File: src/rtl/hex_digit_scanner.sv
// Time-multiplexes a multi-digit hex value onto a shared nibble bus with a one-hot digit enable and leading-zero blanking.
// Loads are buffered in a one-deep pending register and committed only at the frame boundary.
module hex_digit_scanner #(
    parameter int NUM_DIGITS    = 4,
    parameter int PRESCALE      = 1000,
    parameter bit BLANK_LEADING = 1
) (
    input  logic                    clk,
    input  logic                    rst_n,
    input  logic                    scan_en,
    input  logic                    load_valid,
    input  logic [4*NUM_DIGITS-1:0] load_data,
    output logic                    load_ready,
    output logic [3:0]              nib_out,
    output logic [NUM_DIGITS-1:0]   digit_en,
    output logic                    blank,
    output logic                    frame_tick
);
    localparam int PW = (PRESCALE > 1) ? $clog2(PRESCALE) : 1;
    localparam int IW = $clog2(NUM_DIGITS);
    localparam int DW = 4 * NUM_DIGITS;

    logic [PW-1:0] r_presc;
    logic [IW-1:0] r_idx;
    logic [DW-1:0] r_disp;
    logic [DW-1:0] r_pend;
    logic          r_pend_full;
    logic          r_frame_tick;

    logic          w_tick;
    logic          w_wrap;
    logic          w_accept;
    logic          w_commit;
    logic [DW-1:0] w_shifted;
    logic          w_upper_zero;

    assign w_tick   = scan_en && (r_presc == PW'(PRESCALE - 1));
    assign w_wrap   = w_tick && (r_idx == IW'(NUM_DIGITS - 1));
    assign w_accept = load_valid && !r_pend_full;
    assign w_commit = w_wrap && r_pend_full;

    always_ff @(posedge clk or negedge rst_n) begin
        if (!rst_n) begin
            r_presc      <= '0;
            r_idx        <= '0;
            r_disp       <= '0;
            r_pend       <= '0;
            r_pend_full  <= 1'b0;
            r_frame_tick <= 1'b0;
        end else begin
            if (scan_en) begin
                r_presc <= w_tick ? '0 : r_presc + PW'(1);
            end
            if (w_tick) begin
                r_idx <= w_wrap ? '0 : r_idx + IW'(1);
            end
            // Accept and commit are mutually exclusive: accept needs the pending slot empty, commit needs it full.
            if (w_commit) begin
                r_disp      <= r_pend;
                r_pend_full <= 1'b0;
            end else if (w_accept) begin
                r_pend      <= load_data;
                r_pend_full <= 1'b1;
            end
            r_frame_tick <= w_wrap;
        end
    end

    // Shifting out the digits below idx leaves exactly the digits that decide blanking.
    assign w_shifted    = r_disp >> {r_idx, 2'b00};
    assign w_upper_zero = (w_shifted == '0);

    assign blank      = BLANK_LEADING && (r_idx != '0) && w_upper_zero;
    assign nib_out    = blank ? 4'h0 : w_shifted[3:0];
    assign digit_en   = blank ? '0 : (NUM_DIGITS'(1) << r_idx);
    assign load_ready = !r_pend_full;
    assign frame_tick = r_frame_tick;

endmodule

File: config.mk
export PLATFORM = asap7
export DESIGN_NAME = hex_digit_scanner
export DESIGN_NICKNAME = d
export VERILOG_FILES = /design/src/rtl/hex_digit_scanner.sv
export SDC_FILE = /design/constraint.sdc
export NUM_CORES = 1
export LEC_CHECK = 0
export ABC_AREA = 1
export BUFFER_PORTS_ARGS = -buffer_cell BUFx2_ASAP7_75t_R
export CORE_MARGIN = 1
export CORE_UTILIZATION = 64
export CORNER = WC
export DETAILED_ROUTE_END_ITERATION = 10
export GPL_ROUTABILITY_DRIVEN = 0
export GPL_TIMING_DRIVEN = 0
export PLACE_DENSITY = 0.92
export SYNTH_ARGS = -nofsm -noshare
export SYNTH_HDL_FRONTEND = slang
export SYNTH_SLANG_ARGS = --single-unit
File: constraint.sdc
# times in ps, capacitances in fF
create_clock -name clk -period 996 [get_ports clk]
set_input_delay 99.6 -clock clk [delete_from_list [all_inputs] [get_ports clk]]
set_output_delay 99.6 -clock clk [all_outputs]
set_load 1 [all_outputs]
# After elaboration in Yosys (flattened, before gate mapping)
# Cells that the tools add are included.
[word_totals]
ff_bits = 46
elab_cells = 29
inputBits = 20
[op_classes]
muxes = 6
shift = 2
n_eq_ne = 2
n_reduce_logical = 10
addsub = 2
bitwise_logic = 1
[ops]
columns = ["cell", "count"]
rows = [
  ["16-bit zero test", 1],
  ["16-bit by 4-bit right shift with 16-bit output", 1],
  ["10-bit by 1-bit adder with 10-bit output, second input constant", 1],
  ["10-bit equality test, second input constant", 1],
  ["10-bit 2-to-1 mux", 1],
  ["4-bit 2-to-1 mux", 2],
  ["1-bit logical AND", 5],
  ["2-bit nonzero test", 2],
  ["1-bit by 2-bit << shifter with 4-bit output, first input constant", 1],
  ["2-bit by 1-bit adder with 2-bit output, second input constant", 1],
  ["2-bit equality test, second input constant", 1],
  ["1-bit 2-to-1 mux", 2],
  ["2-bit 2-to-1 mux", 1],
  ["2-bit AND reduction", 1],
  ["1-bit zero test", 1],
  ["1-bit NOT", 1],
]

# Depth between registers and ports, before layout
# Gate-level depths: netlist (run 1).
[depth]
depth_word = 6
depth_mapped = 10
ltp_nobuf = 8

# Least setup slack after synthesis (run 1)
# Ideal clock, no wire load.
[synth_path]
path_kind = "flip-flop to output port"
start = "register r_idx[0]"
end = "output blank"
path_buffers = 1
stages_incl_launch_ff = 8
required_ps = 896.4
arrival_ps = 349.7
path_slack_ps = 546.7
cell_sequence = "DFFASRHQNx1 BUFx2 NAND2x1 AOI21x1 NOR2x1 NAND3x1 NOR2x1 AND2x2"
[synth_via]
elab_chain_cells = 3
[synth_rtl]
columns = ["element", "line_no", "source"]
rows = [
  ["start: declaration", "24", "logic [IW-1:0] r_idx;"],
  ["start signal: assignment", "55", "r_idx <= w_wrap ? '0 : r_idx + IW'(1);"],
  ["16-bit by 4-bit right shift with 16-bit output", "70", "assign w_shifted = r_disp >> {r_idx, 2'b00};"],
  ["16-bit zero test", "71", "assign w_upper_zero = (w_shifted == '0);"],
  ["1-bit logical AND *", "73", "assign blank = BLANK_LEADING && (r_idx != '0) && w_upper_zero;"],
  ["end: declaration", "16", "output logic blank,"],
]
# Mark *: on every way between the ends. The rest lies on a longest branch, timed or not.

# Worst setup path after layout (run 1)
# Same ends and word-level chain as after synthesis.

==> results of run 1 <==
[worst register-to-register path: cells and delay by family (launching register included)]
| family | cells | stage delay [ps] |
|---|---|---|
| flops | 1 | 124 |
| simple gates | 4 | 154 |
| buf+inv | 1 | 75 |
| compound gates | 2 | 49 |
[power groups by stage]
stage | clock network [mW] | logic (mW) | registers, mW
final | 0.0195 | 0.0681 | 0.0714
after CTS | 0.0194 | 0.0672 | 0.0713
after global routing | 0.0206 | 0.0713 | 0.0724
after global placement | 0 | 0.0656 | 0.0719
after detailed placement | 0 | 0.0671 | 0.0724
after floorplan | 0 | 0.0585 | 0.0703
[synthesized netlist by cell type (all sizes together)]
cell type and number:
BUF 11, NOR3 2, OR2 1, AND3 6, NAND2 32, TIEHI 1, NAND3 3, OAI22 1
OAI21 35, AOI21 10, DFFASRHQN 46, NOR2 34, AO221 1, OA21 4, AND4 2, OR3 3
XNOR2 1, INV 33, XOR2 5, AO21 19, OR4 1, AND2 7
[metrics by stage]
step	worst slack, ps	instance area [um^2]	hold WS [ps]	total power [mW]
global placement	492	43.7	83.4	0.138
CTS	381	44.3	32.4	0.158
detailed placement	489	43.7	84.0	0.140
finish	385	44.9	23.3	0.159
global route	363	44.9	17.3	0.164
floorplan	547	39.9	71.4	0.129
[placed cells by master (no fill, tap or decap), types with 2 or more instances in the layout]
cell and instances:
AND2x2 6, AND3x1 5, AND4x2 2, AO21x1 19, AOI21x1 10, BUFx12f 4, BUFx2 44, DFFASRHQNx1 46
INVx1 30, INVx2 2, NAND2x1 30, NAND2x2 2, NAND3x1 2, NOR2x1 32, NOR2x2 2, NOR3x1 2
OA21x2 4, OAI21x1 35, OR3x1 3, TIEHIx1 46, XOR2x2 5
[routing by layer]
layer	track usage [%]	share of wire (%)
M5	2.55	2.6
M3	18.2	58
M4	2.87	7.2
M7	0	0
M6	0	0
M2	15.5	32
[state kept, by name, indices dropped and copies added, names as in the netlist]
name / cells
frame_tick: 1
r_disp: 16
r_idx: 2
r_pend: 16
r_pend_full: 1
r_presc: 10
[worst paths after layout]
check                        endpoint  slack [ps]  depth (start not counted)
max                             blank         385                          8
min                        r_pend[12]          23                          2
min reg2reg                 r_disp[8]          79                          1
min in group clk           r_pend[13]          31                          2
max reg2reg                r_disp[11]         568                          7
max in group asynchronous  r_presc[6]         832                          4
[kinds of logic after synthesis]
group                     Yosys count  synth area share (%)
and+or+nand+nor                    91                  23.5
AOI/OAI and AO/OA                  70                  20.1
DFF                                46                  45.9
buffers and inverters              44                  7.80
xor gates and xnor gates            6                  2.54
other                               1                 0.115
[cell type report]
| cell class | instances | area share, % |
|---|---|---|
| clock inverter | 2 | 0.357 |
| tap | 56 | 3.64 |
| clock buffer | 6 | 0.974 |
| multi-input combinational | 167 | 39.0 |
| buffer | 11 | 3.15 |
| timing repair buffer | 33 | 6.14 |
| sequential | 46 | 38.8 |
| inverter | 33 | 3.44 |
| tie | 46 | 4.48 |
[repair_timing]
action,4_1_cts,5_1_grt
hold buffers,0,1
gates resized for setup,0,0
hold endpoints to repair,0,9
==> flow_metrics.env, run 1 <==
export IMPL_status="finished, final reports clean"
export IMPL_ys_ff_latch=46
export IMPL_num_rows=28
export IMPL_routedWlPerCell_um=1.56
export IMPL_gr_total_overflow=0
export IMPL_drc=0
export IMPL_final_setup_viol_count=0
export IMPL_start_kind="flop"
export IMPL_relSlewSlack_pct=71.4
export IMPL_via_per_inst=5.94
export IMPL_cts_buffers=5
export IMPL_powerDensity_mw_per_mm2=3540
export IMPL_ys_types=31
export IMPL_cts_buffer_depth=2
export IMPL_power_leakage_nw=470
export IMPL_antenna_cells=0
export IMPL_vias=2376
export IMPL_path_buf_inv=2
export IMPL_crit_type="flop to output pin"
export IMPL_root_buffer="BUFx2"
export IMPL_cts_max_level=2
export IMPL_hold_violations=0
export IMPL_synth_area_um2=38.0
export IMPL_skew_ps=9.58
export IMPL_grt_pass1_wl_um=1000
export IMPL_min_path_type="primary input to asynchronous set/reset pin"
export IMPL_cts_setup_buffers=0
export IMPL_drv_slew=0
export IMPL_arrival_ps=511
export IMPL_wl_m2_um=199
export IMPL_p_int_mw=0.0944
export IMPL_grt_max_degree=47
export IMPL_synth_cells=258
export IMPL_numPortBuffers=30
export IMPL_tritoncts="built"
export IMPL_crit_fanout=9
export IMPL_worst_ep_required_time_ps=896
export IMPL_grt_pass1_vias=2330
export IMPL_yosys_area_top_type="DFFASRHQNx1"
export IMPL_layout_cells_non_filler=400
export IMPL_coreArea_um2=58.0
export IMPL_swShare_pct=40.3
export IMPL_start_util_pct=65.5
export IMPL_crit_chain="INVx2 -> NAND2x1 -> OAI22x1 -> NOR2x1 -> NAND2x1 -> NOR2x1 -> AND2x2 -> BUFx2"
export IMPL_io_pins=31
export IMPL_detailed_place_hpwl_um=480
export IMPL_pwr_share_comb_pct=42.8
export IMPL_grtUsageTotal_pct=8.09
export IMPL_cp_top_family="simple AND/OR/NAND/NOR gates"
export IMPL_first_pass_iters=3
export IMPL_setup_tns_ps=0
export IMPL_irDropWorstVdd_uv=729
export IMPL_slowest_stage="DFFASRHQNx1"
export IMPL_grt_setup_unrepaired="false"
export IMPL_cts_sinks=46
export IMPL_dp_cells=389
export IMPL_syn_area_per_cell_um2=0.147
export IMPL_startpoint="r_idx[0]"
export IMPL_maxCapViolations=0
export IMPL_die_area_um2=94.1
export IMPL_regArea_um2=17.4
export IMPL_finalCritPeriodShare_pct=61.3
export IMPL_final_util_pct=77.5
export IMPL_wl_m3_um=360
export IMPL_nets=363
export IMPL_worst_pin_slew_ps=91.4
export IMPL_clkSlewWorstSetupHoldPaths_ps=68
export IMPL_netSwitchingPower_mw=0.0641
export IMPL_synthToLayoutAreaGrowth_pct=18.3
export IMPL_synth_warnings=1
export IMPL_synth_top_cell_area_share_pct=45.9
export IMPL_fmax_mhz=1640
export IMPL_multi_input_area_um2=17.5
export IMPL_drtIter0Drc=28
export IMPL_min_period_ps=611
export IMPL_ys_seq_area_share_pct=45.9
export IMPL_fillCellCount=278
export IMPL_postRouteAntennaNets=0
export IMPL_die_x_um=9.70
export IMPL_rr_startpoint="r_presc[5]"
export IMPL_die_height_um=9.70
export IMPL_cpPeakStageDelay_ps=132
export IMPL_routed_wl_um=622
export IMPL_drive_above_1_share_pct=23.5
export IMPL_seq_power_share_pct=44.9
export IMPL_critical_path_endpoint_type="output pin"
export IMPL_synth_area_leaders="DFFASRHQNx1, OAI21x1, NOR2x1"
export IMPL_clkPwrFrac_pct=12.3
export IMPL_clock_latency_ps=84
export IMPL_wl_m4_um=45
Note: power is estimated with default switching activity, not from simulation.
==> run 2: changes to the inputs <==
Settings changed: CORE_UTILIZATION 64 to 59, PLACE_DENSITY 0.92 to 0.87.
Clock period 996 ps to 576 ps, I/O delays scaled along.
==> run 2 against run 1 <==
Combinational power grew 75%. Non-clock buffer count grew 18. Via count grew 5.0%. Final cell count rose by 5.0%. Clock power up 67%. Total power up 72%. Die area rose by 6.7%. Sequential power up 72%. Flip-flop and latch count unchanged. Highest routed layer unchanged.
==> flow_metrics.env, run 2 (synthesis results as in run 1) <==
export IMPL_powerDensity_mw_per_mm2=5920
export IMPL_routedWlPerCell_um=1.46
export IMPL_layout_cells_non_filler=420
export IMPL_cts_max_level=2
export IMPL_die_area_um2=100
export IMPL_skew_ps=8.18
export IMPL_grt_pass1_wl_um=1050
export IMPL_final_common_cell="BUFx2"
export IMPL_vias=2495
export IMPL_final_setup_viol_count=0
export IMPL_r2r_slack_ps=149
export IMPL_grt_max_degree=47
export IMPL_dp_cells=391
export IMPL_grt_setup_unrepaired="false"
export IMPL_crit_type="flop to output pin"
export IMPL_die_height_um=10.0
export IMPL_coreArea_um2=62.6
export IMPL_reg2reg_depth=9
export IMPL_start_kind="flop"
export IMPL_min_path_type="primary input to asynchronous set/reset pin"
export IMPL_maxCapViolations=0
export IMPL_grtUsageTotal_pct=8.17
export IMPL_hold_violations=0
export IMPL_cts_buffer_depth=2
export IMPL_tritoncts="built"
export IMPL_finalCritPeriodShare_pct=95.6
export IMPL_critical_path_endpoint_type="output pin"
export IMPL_worst_pin_slew_ps=93.2
export IMPL_nets=381
export IMPL_synthToLayoutAreaGrowth_pct=22.0
export IMPL_clock_latency_ps=83
export IMPL_r2r_end="r_disp[11]"
export IMPL_final_area_um2=46.3
export IMPL_via_per_inst=5.94
export IMPL_postRouteAntennaNets=0
export IMPL_min_period_ps=551
export IMPL_crit_fanout=9
export IMPL_gr_total_overflow=0
export IMPL_root_buffer="BUFx2"
export IMPL_status="finished, final reports clean"
export IMPL_clkSlewWorstSetupHoldPaths_ps=60
export IMPL_relSlewSlack_pct=70.9
export IMPL_antenna_cells=0
export IMPL_drv_slew=0
export IMPL_power_leakage_nw=489
export IMPL_irDropWorstVdd_uv=1440
export IMPL_die_x_um=10.0
export IMPL_numPortBuffers=30
export IMPL_layout_cells_most_common_list="BUFx2, DFFASRHQNx1, TIEHIx1, OAI21x1, NOR2x1"
export IMPL_fmax_mhz=1820
export IMPL_setup_tns_ps=0
export IMPL_drc=0
export IMPL_routed_wl_um=614
export IMPL_detailed_place_hpwl_um=468
export IMPL_cts_sinks=46
export IMPL_num_rows=29
export IMPL_place_area_um2=43.8
export IMPL_worst_ep_required_time_ps=518
export IMPL_reg_top3="r_disp (16), r_pend (16), r_presc (10)"
export IMPL_start_util_pct=60.6
export IMPL_fillCellCount=327
export IMPL_arrival_ps=493
export IMPL_drtIter0Drc=59
export IMPL_drive_above_1_share_pct=27.3
export IMPL_cts_buffers=5
export IMPL_rr_startpoint="r_presc[4]"
export IMPL_io_pins=31
export IMPL_grt_pass1_vias=2388
export IMPL_first_pass_iters=4
[run 2: cell type report]
class	instances	area (um^2)	share of cell area, %
multi-input combinational	167	17.5	37.8
sequential	46	17.4	37.7
timing repair buffer	51	4.07	8.79
tie	46	2.01	4.35
tap	58	1.69	3.65
inverter	33	1.56	3.37
buffer	11	1.43	3.09
clock buffer	7	0.510	1.10
clock inverter	1	0.0729	0.157
[run 2: worst max-delay path, cell delays in order, from the launching register on]
cell and delay (ps):
DFFASRHQNx1 131, INVx3 48, NAND2x1 39, OAI22x1 31, NOR2x1 29, NAND2x1 32, NOR2x1 34, AND2x2 37
BUFx2 29
[run 2: how the worst max path moves through the flow]
| stage | cells past startpoint | slack [ps] | startpoint | end |
|---|---|---|---|---|
| 2_1_floorplan | 7 | 169 | r_idx[0] | blank |
| 3_3_place_gp | 8 | 120 | r_idx[0] | blank |
| 3_5_place_dp | 8 | 114 | r_idx[0] | blank |
| 4_1_cts | 8 | 10 | r_idx[0] | blank |
| 5_1_grt | 8 | 4 | r_idx[0] | blank |
| 6_report | 8 | 25 | r_idx[0] | blank |
[run 2: power by group]
| part | switching (mW) | internal (mW) |
|---|---|---|
| logic | 0.0616 | 0.0567 |
| registers | 0.0240 | 0.0985 |
| clock network | 0.0224 | 0.0102 |
| total | 0.108 | 0.165 |
[run 2: routing by layer]
metal	track usage (%)	routed length, um	share of wire, %	vias up
M1	-	-	-	980
M2	17.1	217	35	1359
M3	17.4	322	52	137
M4	3.10	59	9.6	19
M5	2.09	15	2.4	0
M6	0	0	0	0
M7	0	0	0	-
[run 2: stage by stage]
step | hold slack [ps] | setup WS, ps | util, % | power [mW]
floorplan | 29.4 | 169 | - | 0.223
global placement | 83.8 | 120 | 70.0 | 0.238
detailed placement | 83.9 | 114 | 70.0 | 0.240
CTS | 15.5 | 9.69 | 72.8 | 0.273
global route | 8.20 | 4.22 | 74.0 | 0.285
finish | 14.5 | 25.1 | 74.0 | 0.274
[run 2: what timing repair did]
item | 4_1_cts | 5_1_grt
gates resized for setup | 0 | 2
endpoints found under the setup margin | 0 | 1
endpoints found under the hold margin | 16 | 7
hold buffers | 16 | 2
setup buffers | 0 | 1
